File: config.mk
export PLATFORM = ihp-sg13g2
export DESIGN_NAME = time_set_ctrl
export DESIGN_NICKNAME = d
export VERILOG_FILES = /design/src/rtl/time_set_pkg.sv /design/src/rtl/days_in_month.sv /design/src/rtl/time_set_ctrl.sv
export SDC_FILE = /design/constraint.sdc
export NUM_CORES = 1
export LEC_CHECK = 0
export ABC_AREA = 1
export BUFFER_PORTS_ARGS = -buffer_cell sg13g2_buf_2
export CELL_PAD_IN_SITES_DETAIL_PLACEMENT = 0
export CELL_PAD_IN_SITES_GLOBAL_PLACEMENT = 1
export CORE_AREA = 18 18 141 168
export CTS_BUF_LIST = sg13g2_buf_2
export DETAILED_ROUTE_END_ITERATION = 7
export DIE_AREA = 0 0 159 186
export GPL_TIMING_DRIVEN = 0
export PLACE_DENSITY = 0.94
export SLEW_MARGIN = 0
export SYNTH_ARGS = -nofsm -noshare
export SYNTH_HDL_FRONTEND = slang
export SYNTH_HIERARCHICAL = 1
export SYNTH_SLANG_ARGS = --single-unit
File: constraint.sdc
create_clock -name clk -period 7.1 [get_ports clk]
set_clock_uncertainty 0.05 [all_clocks]
set_input_delay 1.42 -clock clk [delete_from_list [all_inputs] [get_ports clk]]
set_output_delay 1.42 -clock clk [all_outputs]
set_load 0.01 [all_outputs]
File: src/rtl/time_set_pkg.sv
// time_set_pkg
//   Shared definitions for the time/date entry controller:
//   - state_e       : edit-session state encoding
//   - FIELD_*       : field codes presented on the 'field' output
//   - BCD range limits for hour, minute, year, month and day
//   - DAYS_TBL      : days-per-month table indexed by binary month 1..12
//   - BCD helpers   : digit validity, increment, two-digit conversion, leap test
package time_set_pkg;

  typedef enum logic [2:0] {
    ST_IDLE   = 3'd0,
    ST_HOUR   = 3'd1,
    ST_MIN    = 3'd2,
    ST_YEAR   = 3'd3,
    ST_MONTH  = 3'd4,
    ST_DAY    = 3'd5,
    ST_COMMIT = 3'd6
  } state_e;

  localparam logic [2:0] FIELD_NONE  = 3'd0;
  localparam logic [2:0] FIELD_HOUR  = 3'd1;
  localparam logic [2:0] FIELD_MIN   = 3'd2;
  localparam logic [2:0] FIELD_YEAR  = 3'd3;
  localparam logic [2:0] FIELD_MONTH = 3'd4;
  localparam logic [2:0] FIELD_DAY   = 3'd5;

  localparam logic [7:0]  HOUR_MIN  = 8'h00;
  localparam logic [7:0]  HOUR_MAX  = 8'h23;
  localparam logic [7:0]  MIN_MIN   = 8'h00;
  localparam logic [7:0]  MIN_MAX   = 8'h59;
  localparam logic [15:0] YEAR_MIN  = 16'h2000;
  localparam logic [15:0] YEAR_MAX  = 16'h2199;
  localparam logic [7:0]  MONTH_MIN = 8'h01;
  localparam logic [7:0]  MONTH_MAX = 8'h12;
  localparam logic [7:0]  DAY_MIN   = 8'h01;

  // Entry 0 and 13..15 are unreachable for legal months; they hold 31 so
  // a corrupt month never produces a zero limit.
  localparam logic [7:0] DAYS_TBL [16] = '{
    8'h31, 8'h31, 8'h28, 8'h31, 8'h30, 8'h31, 8'h30, 8'h31,
    8'h31, 8'h30, 8'h31, 8'h30, 8'h31, 8'h31, 8'h31, 8'h31
  };

  function automatic logic bcd_ok8(input logic [7:0] v);
    return (v[7:4] <= 4'd9) && (v[3:0] <= 4'd9);
  endfunction

  function automatic logic bcd_ok16(input logic [15:0] v);
    return bcd_ok8(v[15:8]) && bcd_ok8(v[7:0]);
  endfunction

  function automatic logic [7:0] bcd_inc8(input logic [7:0] v);
    if (v[3:0] == 4'd9) return {v[7:4] + 4'd1, 4'd0};
    return {v[7:4], v[3:0] + 4'd1};
  endfunction

  function automatic logic [15:0] bcd_inc16(input logic [15:0] v);
    if (v[7:0] == 8'h99) return {bcd_inc8(v[15:8]), 8'h00};
    return {v[15:8], bcd_inc8(v[7:0])};
  endfunction

  function automatic logic [6:0] bcd2_to_bin(input logic [7:0] v);
    return ({3'b000, v[7:4]} * 7'd10) + {3'b000, v[3:0]};
  endfunction

  // year = century*100 + yy; since 100 is a multiple of 4, year%4 == yy%4,
  // and year%400 == 0 reduces to yy == 0 with century%4 == 0.
  function automatic logic is_leap(input logic [15:0] year_bcd);
    logic [6:0] yy;
    logic [6:0] cc;
    yy = bcd2_to_bin(year_bcd[7:0]);
    cc = bcd2_to_bin(year_bcd[15:8]);
    if (yy != 7'd0) return (yy[1:0] == 2'b00);
    return (cc[1:0] == 2'b00);
  endfunction

endpackage

File: src/rtl/days_in_month.sv
// days_in_month
//   Combinational lookup of the last legal day of a month.
//   Ports:
//     month   in  8  month, BCD 01..12
//     leap    in  1  year is a leap year
//     max_day out 8  last day of that month, BCD (28/29/30/31)
module days_in_month
  import time_set_pkg::*;
(
  input  logic [7:0] month,
  input  logic       leap,
  output logic [7:0] max_day
);

  logic [3:0] month_idx;

  always_comb begin
    // BCD 10..12 folds to binary 10..12; 01..09 maps straight through.
    if (month[7:4] == 4'd1) month_idx = 4'd10 + month[3:0];
    else                    month_idx = month[3:0];

    max_day = DAYS_TBL[month_idx];
    if ((month_idx == 4'd2) && leap) max_day = 8'h29;
  end

endmodule

File: src/rtl/time_set_ctrl.sv
// time_set_ctrl
//   User time/date entry controller. SET enters an edit session, steps
//   hour -> min -> year -> month -> day and finally commits with a one-cycle
//   load strobe. INC increments the active field with BCD wrap and
//   leap-year-aware day limits.
//   Optional feature: define TIME_SET_TIMEOUT_EN to abort an idle session
//   after TIMEOUT_CYCLES cycles without a strobe.
//   Ports:
//     clk, rst                 clock (100 Hz tick), async active-high reset
//     set_pulse, inc_pulse     one-cycle button strobes
//     cur_hour/min/month/day   live counter values, BCD (8 bits)
//     cur_year                 live year, BCD (16 bits)
//     set_active               edit session in progress
//     field                    active field code (0 none, 1..5 hour..day)
//     blink_on                 blank phase for the active field
//     new_hour/min/month/day   shadow values, BCD (8 bits)
//     new_year                 shadow year, BCD (16 bits)
//     load                     one-cycle commit strobe
//   Strobe semantics: set_pulse and inc_pulse are sampled on every rising
//   edge with no backpressure; set_pulse has priority when both are high.
module time_set_ctrl
  import time_set_pkg::*;
#(
  parameter int BLINK_DIV      = 50,
  parameter int TIMEOUT_CYCLES = 3000
) (
  input  logic        clk,
  input  logic        rst,
  input  logic        set_pulse,
  input  logic        inc_pulse,
  input  logic [7:0]  cur_hour,
  input  logic [7:0]  cur_min,
  input  logic [15:0] cur_year,
  input  logic [7:0]  cur_month,
  input  logic [7:0]  cur_day,
  output logic        set_active,
  output logic [2:0]  field,
  output logic        blink_on,
  output logic [7:0]  new_hour,
  output logic [7:0]  new_min,
  output logic [15:0] new_year,
  output logic [7:0]  new_month,
  output logic [7:0]  new_day,
  output logic        load
);

  // One width serves both the blink and the timeout counter.
  localparam int CNT_MAX = (BLINK_DIV > TIMEOUT_CYCLES) ? BLINK_DIV : TIMEOUT_CYCLES;
  localparam int CNT_W   = $clog2(CNT_MAX + 1);

  state_e             state_q, state_d;
  logic [7:0]         hour_q, hour_d;
  logic [7:0]         min_q, min_d;
  logic [15:0]        year_q, year_d;
  logic [7:0]         month_q, month_d;
  logic [7:0]         day_q, day_d;
  logic               set_active_q, set_active_d;
  logic [2:0]         field_q, field_d;
  logic               load_q, load_d;
  logic               blink_q, blink_d;
  logic [CNT_W-1:0]   blink_cnt_q, blink_cnt_d;

  logic               capture;       // IDLE -> HOUR, shadows take cur_*
  logic               field_change;  // any accepted set_pulse
  logic               accept_inc;    // inc_pulse acted on in an edit state
  logic               date_inc;      // year or month was incremented
  logic               edit_q, edit_d;
  logic [7:0]         dim_max;

`ifdef TIME_SET_TIMEOUT_EN
  logic [CNT_W-1:0]   tmo_cnt_q, tmo_cnt_d;
`endif

  assign edit_q = (state_q inside {ST_HOUR, ST_MIN, ST_YEAR, ST_MONTH, ST_DAY});
  assign edit_d = (state_d inside {ST_HOUR, ST_MIN, ST_YEAR, ST_MONTH, ST_DAY});

  // Day limit follows the *next* month/year so increments and clamps see the
  // date that will exist after this edge.
  days_in_month u_dim (
    .month   (month_d),
    .leap    (is_leap(year_d)),
    .max_day (dim_max)
  );

  // Next state plus hour/minute/year/month shadows.
  always_comb begin
    state_d      = state_q;
    hour_d       = hour_q;
    min_d        = min_q;
    year_d       = year_q;
    month_d      = month_q;
    capture      = 1'b0;
    field_change = 1'b0;
    accept_inc   = 1'b0;
    date_inc     = 1'b0;

    case (state_q)
      ST_IDLE: begin
        if (set_pulse) begin
          state_d      = ST_HOUR;
          capture      = 1'b1;
          field_change = 1'b1;
          hour_d  = (bcd_ok8(cur_hour) && cur_hour <= HOUR_MAX) ? cur_hour : HOUR_MIN;
          min_d   = (bcd_ok8(cur_min) && cur_min <= MIN_MAX) ? cur_min : MIN_MIN;
          year_d  = (bcd_ok16(cur_year) && cur_year >= YEAR_MIN && cur_year <= YEAR_MAX)
                    ? cur_year : YEAR_MIN;
          month_d = (bcd_ok8(cur_month) && cur_month >= MONTH_MIN && cur_month <= MONTH_MAX)
                    ? cur_month : MONTH_MIN;
        end
      end

      ST_HOUR, ST_MIN, ST_YEAR, ST_MONTH, ST_DAY: begin
        if (set_pulse) begin
          field_change = 1'b1;
          case (state_q)
            ST_HOUR:  state_d = ST_MIN;
            ST_MIN:   state_d = ST_YEAR;
            ST_YEAR:  state_d = ST_MONTH;
            ST_MONTH: state_d = ST_DAY;
            default:  state_d = ST_COMMIT;
          endcase
        end else if (inc_pulse) begin
          accept_inc = 1'b1;
          case (state_q)
            ST_HOUR:  hour_d = (hour_q >= HOUR_MAX) ? HOUR_MIN : bcd_inc8(hour_q);
            ST_MIN:   min_d  = (min_q >= MIN_MAX) ? MIN_MIN : bcd_inc8(min_q);
            ST_YEAR: begin
              year_d   = (year_q >= YEAR_MAX) ? YEAR_MIN : bcd_inc16(year_q);
              date_inc = 1'b1;
            end
            ST_MONTH: begin
              month_d  = (month_q >= MONTH_MAX) ? MONTH_MIN : bcd_inc8(month_q);
              date_inc = 1'b1;
            end
            default: ;  // day handled with the day shadow below
          endcase
        end
`ifdef TIME_SET_TIMEOUT_EN
        else if (tmo_cnt_q == CNT_W'(TIMEOUT_CYCLES - 1)) begin
          state_d = ST_IDLE;
        end
`endif
      end

      ST_COMMIT: state_d = ST_IDLE;

      default: state_d = ST_IDLE;
    endcase
  end

  // Day shadow: capture sanity check, increment wrap, and clamp after a
  // year/month change shrinks the month.
  always_comb begin
    day_d = day_q;
    if (capture) begin
      day_d = (bcd_ok8(cur_day) && cur_day >= DAY_MIN && cur_day <= dim_max)
              ? cur_day : DAY_MIN;
    end else if (accept_inc && state_q == ST_DAY) begin
      day_d = (day_q >= dim_max) ? DAY_MIN : bcd_inc8(day_q);
    end else if (date_inc && day_q > dim_max) begin
      day_d = dim_max;
    end
  end

  // Registered outputs and counters.
  always_comb begin
    set_active_d = (state_d != ST_IDLE);
    load_d       = (state_d == ST_COMMIT);
    case (state_d)
      ST_HOUR:  field_d = FIELD_HOUR;
      ST_MIN:   field_d = FIELD_MIN;
      ST_YEAR:  field_d = FIELD_YEAR;
      ST_MONTH: field_d = FIELD_MONTH;
      ST_DAY:   field_d = FIELD_DAY;
      default:  field_d = FIELD_NONE;
    endcase

    // Restarting the blink on every change keeps the edited digit visible.
    blink_d     = blink_q;
    blink_cnt_d = blink_cnt_q;
    if (!edit_d || field_change || accept_inc) begin
      blink_d     = 1'b0;
      blink_cnt_d = '0;
    end else if (blink_cnt_q == CNT_W'(BLINK_DIV - 1)) begin
      blink_d     = ~blink_q;
      blink_cnt_d = '0;
    end else begin
      blink_cnt_d = blink_cnt_q + 1'b1;
    end

`ifdef TIME_SET_TIMEOUT_EN
    if (set_pulse || inc_pulse || !edit_q) tmo_cnt_d = '0;
    else                                   tmo_cnt_d = tmo_cnt_q + 1'b1;
`endif
  end

  always_ff @(posedge clk or posedge rst) begin
    if (rst) begin
      state_q      <= ST_IDLE;
      hour_q       <= HOUR_MIN;
      min_q        <= MIN_MIN;
      year_q       <= YEAR_MIN;
      month_q      <= MONTH_MIN;
      day_q        <= DAY_MIN;
      set_active_q <= 1'b0;
      field_q      <= FIELD_NONE;
      load_q       <= 1'b0;
      blink_q      <= 1'b0;
      blink_cnt_q  <= '0;
    end else begin
      state_q      <= state_d;
      hour_q       <= hour_d;
      min_q        <= min_d;
      year_q       <= year_d;
      month_q      <= month_d;
      day_q        <= day_d;
      set_active_q <= set_active_d;
      field_q      <= field_d;
      load_q       <= load_d;
      blink_q      <= blink_d;
      blink_cnt_q  <= blink_cnt_d;
    end
  end

`ifdef TIME_SET_TIMEOUT_EN
  always_ff @(posedge clk or posedge rst) begin
    if (rst) tmo_cnt_q <= '0;
    else     tmo_cnt_q <= tmo_cnt_d;
  end
`endif

  assign set_active = set_active_q;
  assign field      = field_q;
  assign blink_on   = blink_q;
  assign load       = load_q;
  assign new_hour   = hour_q;
  assign new_min    = min_q;
  assign new_year   = year_q;
  assign new_month  = month_q;
  assign new_day    = day_q;

endmodule

==> results.toml, run 1 <==
[setup_path]
reg2reg_slack_ps = 3540
cp_slowest_cell = "nand2_1"
cp.required_ps = 7250
r2r_end = "new_day[7]"
rr_startpoint = "field[0]"
cp.arrival_ps = 4200
cp_slowest_stage_delay_ps = 190
reg2reg_depth = 31
worstPathMaxFanout = 8
worstSetupEndpointType = "flip-flop"
crit_type = "input port to flip-flop"
startpoint_type = "input port"
crit_start = "set_pulse"

[placement]
place_area_sq_um = 9070
dpl.hpwl_um = 15000
port_buffers = 101
globalplace.congestion = 0.575
place_ws_ps = 2790
dp.cells = 767

[min_path]
hold_class = "flip-flop to flip-flop"
hp-start = "blink_cnt_q[0]"
hold_path_end = "blink_cnt_q[0]"
holdPathStages = 1

[grt]
grt_pass1_vias = 4630
antenna_found_initial = 0
grt_first_pass_wirelength_um = 29500
grt_max_degree = 17
grt_overflow = 0
groute.usage.overall = 0.0855

[clocking]
ctsHtreeMaxLevel = 4
cts_hold_buf = 0
clockBufferDepth = 2
clkSinkCount = 65
numCtsBuffers = 17
clock_latency_ps = 330
cts_tree = "done"
cts_setup_buffers = 0
ctsResizeCount = 0
root_buffer = "buf_2"
clk_pin_slew_worst_paths_ps = 60

[detailed_routing]
wl_metal4_um = 833
wl_metal2_um = 10200
vias_per_cell = 5.78
wl_um = 18300
drt_iter0_drc = 365
ant_nets = 0
dr.pass1.iters = 4
num_vias = 4622
wl_metal3_um = 7260
route.detailed.drc = 0
routedWlPerCell_um = 22.9

[synthesis]
syn_area_sq_um = 7990
ys_seq_elements = 65
yosys_warnings = 4
synthCells = 644
seq_area_frac_synth = 0.398
yosysTopAreaCellShare = 0.398
synth_cell_type_count = 34
yosysTopAreaCell = "dfrbpq_1"
syn_area_per_cell_sq_um = 12.4
synthTopCellsByArea = "dfrbpq_1 (40%), nand2_1 (11%), inv_1 (7.0%)"

[sta]
max_freq_mhz = 247
timing.final.crit_share = 0.571
hold_viol_final = 0
setup_viol = 0
worst_slew_pin_slew_ps = 270
setup_ws_ps = 3050
hold_ws_ps = 245
slew_headroom = 0.892
maxSlewViolCount = 0
period_minus_slack_ps = 4050
fin_tns_setup_ps = 0
grt_setup_unrepaired = "false"
drv_fanout = 1

[final_layout]
seq_area_sq_um = 3180
drive_gt1_frac = 0.185
fin_cells = 799
multiInputGateArea_sq_um = 4060
insertedDiodeCount = 0
final_core_utilization = 0.516
nNetsFinal = 838
area_growth_pct = 16.4
final_area_sq_um = 9310
num-fill-cells = 1122

[pwr]
power_mw = 1.41
vdd_ir_drop_max_mv = 2.13
p_leak_nw = 577
powerDensity_nw_per_um2 = 151

[run_status]
violations = "max-fanout violations"
outcome = "finished with violations"

[die]
core_sq_um = 18000
die_width_um = 159
design.die.area_sq_um = 29600
rows = 39
io_pins = 106
initial_utilization = 0.443
taps = 0
die_h_um = 186

[flow_run]
drv_cap = 0
## cells in the final DEF (no fill, tap or decap), types with 2 or more instances in the layout
cell      instances
nand2_1         121
buf_2           120
inv_1           118
nor2_1           77
dfrbpq_1         65
o21ai_1          52
nand3_1          36
a22oi_1          33
nor3_1           27
buf_1            27
a21oi_1          17
nand2b_1         14
nor4_1           11
nor2_2           10
nor2b_1          10
xnor2_1           8
and2_1            8
nand2_2           7
tielo             7
nand4_1           5
a221oi_1          4
nor2b_2           3
a21o_1            3
xor2_1            3
a21oi_2           2
and3_1            2
nor3_2            2
## worst max-delay path, delay by kind of cell
kind                   cells  cell delay (ps)
buffers and inverters      8              530
AND/OR/NAND/NOR           16             1750
AO/OA/AOI/OAI              6              490
## cells by family after synthesis
group / share of synthesized area
flops: 0.398
xor+xnor: 0.0200
compound gates: 0.139
other cells: 0.00272
simple gates: 0.346
mux: 0.00227
buf+inv: 0.0917
## power breakdown
| group | switching (mW) | internal, mW |
|---|---|---|
| Combinational | 0.349 | 0.216 |
| Sequential | 0.0693 | 0.627 |
| Clock | 0.0900 | 0.0528 |
## per-layer routing
metal / share of wire / up-vias / GRT usage
Metal1: - / 2430 / -
Metal2: 0.56 / 2036 / 0.238
Metal3: 0.40 / 156 / 0.120
Metal4: 0.046 / 0 / 0.000944
Metal5: 0 / - / 0
## synthesized netlist by cell type
| cell | number |
|---|---|
| nand4_1 | 5 |
| xnor2_1 | 8 |
| inv_8 | 1 |
| tielo | 2 |
| nor3_2 | 2 |
| nor2b_2 | 3 |
| buf_1 | 10 |
| nor4_1 | 11 |
| tiehi | 1 |
| xor2_1 | 3 |
| nand3_1 | 36 |
| buf_2 | 2 |
| nand3b_1 | 1 |
| o21ai_1 | 52 |
| mux2_1 | 1 |
| buf_16 | 1 |
| nand2_2 | 7 |
| dfrbpq_1 | 65 |
| nor2_1 | 77 |
| a21oi_2 | 2 |
| a21o_1 | 3 |
| a221oi_1 | 4 |
| nand2b_1 | 14 |
| and3_1 | 2 |
| a22oi_1 | 33 |
| a21oi_1 | 17 |
| nor3_1 | 27 |
| nor2_2 | 10 |
| inv_4 | 1 |
| inv_1 | 103 |
| nor2b_1 | 10 |
| inv_2 | 1 |
| nand2_1 | 121 |
| and2_1 | 8 |
## area by class of cell
class,count,share of cell area
Sequential cell,65,0.342
Multi-Input combinational cell,457,0.436
Timing Repair Buffer,118,0.112
Inverter,106,0.0641
Tie cell,8,0.00624
Clock inverter,15,0.00877
Clock buffer,17,0.0166
Buffer,13,0.0146
## worst max-delay path by stage
stage	depth (start not counted)	to	slack, ps
2_1_floorplan	28	new_day[3]	3400
3_3_place_gp	30	new_day[7]	2880
3_5_place_dp	30	new_day[7]	2790
4_1_cts	30	new_day[7]	3130
5_1_grt	29	new_day[7]	2770
6_report	30	new_day[7]	3050
## flip-flops by register name, indices dropped and copies added (netlist names)
register,flops
new_hour,6
new_day,8
new_min,7
blink_cnt_q,12
set_active,1
new_year,16
field,3
new_month,8
state_q,2
blink_on,1
load,1
(Power assumes the default switching activity.)
==> run 2, diff against run 1 <==
CORE_AREA = 18 18 145 174   (was 18 18 141 168)
DIE_AREA = 0 0 163 192   (was 0 0 159 186)
PLACE_DENSITY = 0.89   (was 0.94)
clock period = 3.8 ns   (was 7.1 ns; I/O delays follow)
==> results.toml, run 2 (synthesis results as in run 1) <==
[run_status]
outcome = "finished with violations"
violations = "max-fanout violations"

[pwr]
p_leak_nw = 668
vdd_ir_drop_max_mv = 5.88
powerDensity_nw_per_um2 = 283

[min_path]
holdPathStages = 1
hold_path_end = "new_year[14]"
hold_class = "flip-flop to flip-flop"
hp-start = "new_year[14]"

[detailed_routing]
num_vias = 4705
drt_iter0_drc = 342
wl_um = 18400
dr.pass1.iters = 4
route.detailed.drc = 0
routedWlPerCell_um = 23.0
vias_per_cell = 5.88
ant_nets = 0

[final_layout]
final_area_sq_um = 9330
area_growth_pct = 16.7
final_common_cell = "buf_2"
largest_reg_flops = 16
layout_common_cells = "buf_2 (121), nand2_1 (120), inv_1 (118)"
nNetsFinal = 839
insertedDiodeCount = 0
final_core_utilization = 0.475
drive_gt1_frac = 0.189

[sta]
hold_viol_final = 0
drv_fanout = 1
maxSlewViolCount = 0
period_minus_slack_ps = 3450
setup_ws_ps = 348
hold_ws_ps = 256
timing.final.crit_share = 0.908
max_freq_mhz = 290
worst_slew_pin_slew_ps = 293
fin_tns_setup_ps = 0
setup_viol = 0
slew_headroom = 0.883

[setup_path]
cp.required_ps = 3960
worstPathMaxFanout = 8
startpoint_type = "flip-flop"
cp_slowest_cell = "dfrbpq_1"
crit_path_frequent_cell = "nand2_1"
cp.arrival_ps = 3610
cp.buffers_inverters = 8
reg2reg_slack_ps = 350
worstSetupEndpointType = "flip-flop"
reg2reg_depth = 31
r2r_end = "new_day[4]"
cp_slowest_stage_delay_ps = 240
crit_type = "flip-flop to flip-flop"
cp_top_family = "simple AND/OR/NAND/NOR gates"
rr_startpoint = "field[0]"

[placement]
place_area_sq_um = 9070
globalplace.congestion = 0.564
dpl.hpwl_um = 15200
place_ws_ps = 82.2
port_buffers = 101

[die]
die_width_um = 163
core_sq_um = 19600
io_pins = 106
rows = 41
design.die.area_sq_um = 31300
die_h_um = 192
taps = 0
initial_utilization = 0.407

[grt]
grt_first_pass_wirelength_um = 29000
grt_max_degree = 17
antenna_found_initial = 0
groute.usage.overall = 0.0809
grt_pass1_vias = 4510
grt_overflow = 0

[flow_run]
drv_cap = 0

[clocking]
ctsHtreeMaxLevel = 4
clock_latency_ps = 340
numCtsBuffers = 17
clockBufferDepth = 2
root_buffer = "buf_2"
cts_tree = "done"
clk_pin_slew_worst_paths_ps = 70
cts_hold_buf = 0
clkSinkCount = 65
## run 2: worst reg2reg max path: cells and delay by family (launching register included)
kind / cells / stage delay [ps]
compound gates: 6 / 540
buf+inv: 8 / 680
flops: 1 / 240
simple gates: 17 / 1790
## run 2: power breakdown
part,total (mW),switching (mW),internal (mW)
Sequential,1.30,0.129,1.17
Combinational,1.07,0.658,0.410
Clock,0.270,0.170,0.0988
Total,2.64,0.958,1.68
## run 2: per-stage QoR
step,power (mW),std cells
floorplan,1.99,649
global placement,2.33,750
detailed placement,2.37,767
CTS,2.63,799
global route,2.83,800
finish,2.64,800
## run 2: worst max path at each step
stage | from | to | slack, ps | cells after the start
after floorplan | set_pulse | new_day[3] | 760 | 28
after global placement | set_pulse | new_day[4] | 160 | 29
after detailed placement | set_pulse | new_day[4] | 80 | 30
after CTS | field[0] | new_day[4] | 210 | 31
after global routing | field[0] | new_day[4] | -9 | 31
final | field[0] | new_day[4] | 350 | 31
## run 2: cell type report
class / count / area, sq um
Tie cell: 8 / 58.1
Multi-Input combinational cell: 457 / 4070
Timing Repair Buffer: 119 / 1050
Fill cell: 1271 / 10300
Inverter: 106 / 597
Clock inverter: 15 / 81.6
Clock buffer: 17 / 154
Buffer: 13 / 136
Sequential cell: 65 / 3180
## run 2: per-layer routing
metal	wire, um	global-route usage	vias to the layer above
Metal1	-	-	2445
Metal2	10300	0.221	2105
Metal3	7370	0.115	155
Metal4	743	0.000289	0
Metal5	0	0	-
## run 2: what timing repair did
action                                 CTS  global route
endpoints found under the hold margin    0             0
setup endpoints to repair                0             8
setup buffers                            0             1
resized for setup                        0             3
==> run 3, diff against run 2 <==
SKIP_LAST_GASP = 1   (was not set)
clock period = 3.2 ns   (was 3.8 ns; I/O delays follow)
==> results.toml, run 3 (synthesis results as in run 1) <==
[run_status]
outcome = "finished with violations"
violations = "max-fanout violations"

[final_layout]
layout_common_cells = "buf_2 (122), inv_1 (116), nand2_1 (115)"
largest_reg_flops = 16
final_common_cell = "buf_2"
final_core_utilization = 0.485
area_growth_pct = 19.2
nNetsFinal = 856
drive_gt1_frac = 0.212
insertedDiodeCount = 0

[clocking]
clock_latency_ps = 340
cts_tree = "done"
ctsHtreeMaxLevel = 4
clkSinkCount = 65
root_buffer = "buf_2"
numCtsBuffers = 17
clockBufferDepth = 2
clk_pin_slew_worst_paths_ps = 70

[pwr]
vdd_ir_drop_max_mv = 5.20
p_leak_nw = 658
powerDensity_nw_per_um2 = 335

[setup_path]
cp.required_ps = 3370
crit_type = "input port to flip-flop"
cp_slowest_stage_delay_ps = 150
startpoint_type = "input port"
reg2reg_slack_ps = 270
worstSetupEndpointType = "flip-flop"
worstPathMaxFanout = 8
cp_slowest_cell = "buf_2"
cp.arrival_ps = 3120
reg2reg_depth = 31
r2r_end = "new_day[5]"
rr_startpoint = "state_q[1]"

[grt]
use_metal4 = 0.000289
grt_max_degree = 17
groute.usage.overall = 0.0814
grt_overflow = 0
antenna_found_initial = 0
use_metal3 = 0.115
grt_first_pass_wirelength_um = 29200
grt_pass1_vias = 4525
gr-usage-metal2 = 0.223
busiest_layer = "Metal2"

[die]
taps = 0
io_pins = 106
core_sq_um = 19600
initial_utilization = 0.407
die_width_um = 163
rows = 41
design.die.area_sq_um = 31300
die_h_um = 192

[detailed_routing]
wl_um = 18700
num_vias = 4768
ant_nets = 0
drt_iter0_drc = 407
route.detailed.drc = 0
dr.pass1.iters = 5
vias_per_cell = 5.84
routedWlPerCell_um = 22.8

[sta]
maxSlewViolCount = 0
timing.final.crit_share = 0.924
worst_slew_pin_slew_ps = 318
hold_viol_final = 0
period_minus_slack_ps = 2960
fin_tns_setup_ps = 0
slew_headroom = 0.873
drv_fanout = 1
max_freq_mhz = 338
setup_viol = 0

[min_path]
holdPathStages = 1
hp-start = "new_year[14]"
hold_path_end = "new_year[14]"
hold_class = "flip-flop to flip-flop"

[placement]
dpl.hpwl_um = 15200
globalplace.congestion = 0.564
port_buffers = 101

[flow_run]
drv_cap = 0
-- run 3: metal layers --
metal / wire (um) / share of wire
Metal3: 7360 / 0.39
Metal5: 18 / 0.00096
Metal2: 10400 / 0.56
Metal4: 912 / 0.049
-- run 3: worst max path at each step --
stage,cells after the start,from,endpoint
finish,30,set_pulse,new_day[5]
global route,29,state_q[1],new_day[6]
floorplan,28,set_pulse,new_day[3]
detailed placement,30,set_pulse,new_day[4]
CTS,31,field[0],new_day[4]
global placement,29,set_pulse,new_day[4]
-- run 3: layout make-up --
class	count	area [sq um]
fillers	1260	10100
multi-input cells	457	4120
flip-flops and latches	65	3190
repair buffers	136	1190
inverters	106	601
clock buffers	17	154
plain buffers	13	136
clock inverters	15	81.6
tie cells	8	58.1
-- run 3: power by group --
group,total [mW],switching (mW),internal [mW]
clock network,0.320,0.203,0.117
registers,1.55,0.156,1.39
logic,1.33,0.804,0.522
total,3.20,1.16,2.03
-- run 3: worst max-delay path, delay by kind of cell --
family | cells | cell delay (ps)
AOI/OAI and AO/OA | 5 | 540
buffers and inverters | 6 | 500
and+or+nand+nor | 19 | 1450
-- run 3: what timing repair did --
action                                  CTS  global route
cloned                                    0             0
pin swaps                                 2             8
endpoints found under the setup margin    8             8
gates resized for setup                   7            18
setup buffers                             4            14
hold buffers                              0             0
-- run 3: stage by stage --
step / setup WS (ps) / hold WS (ps) / total power, mW / cell area, sq um / std cells
floorplan: 279 / 210 / 2.36 / 8030 / 649
global placement: -318 / 225 / 2.76 / 8950 / 750
detailed placement: -398 / 236 / 2.81 / 9070 / 767
CTS: 10.1 / 257 / 3.15 / 9360 / 803
global route: -10.5 / 266 / 3.43 / 9530 / 817
finish: 243 / 259 / 3.20 / 9530 / 817
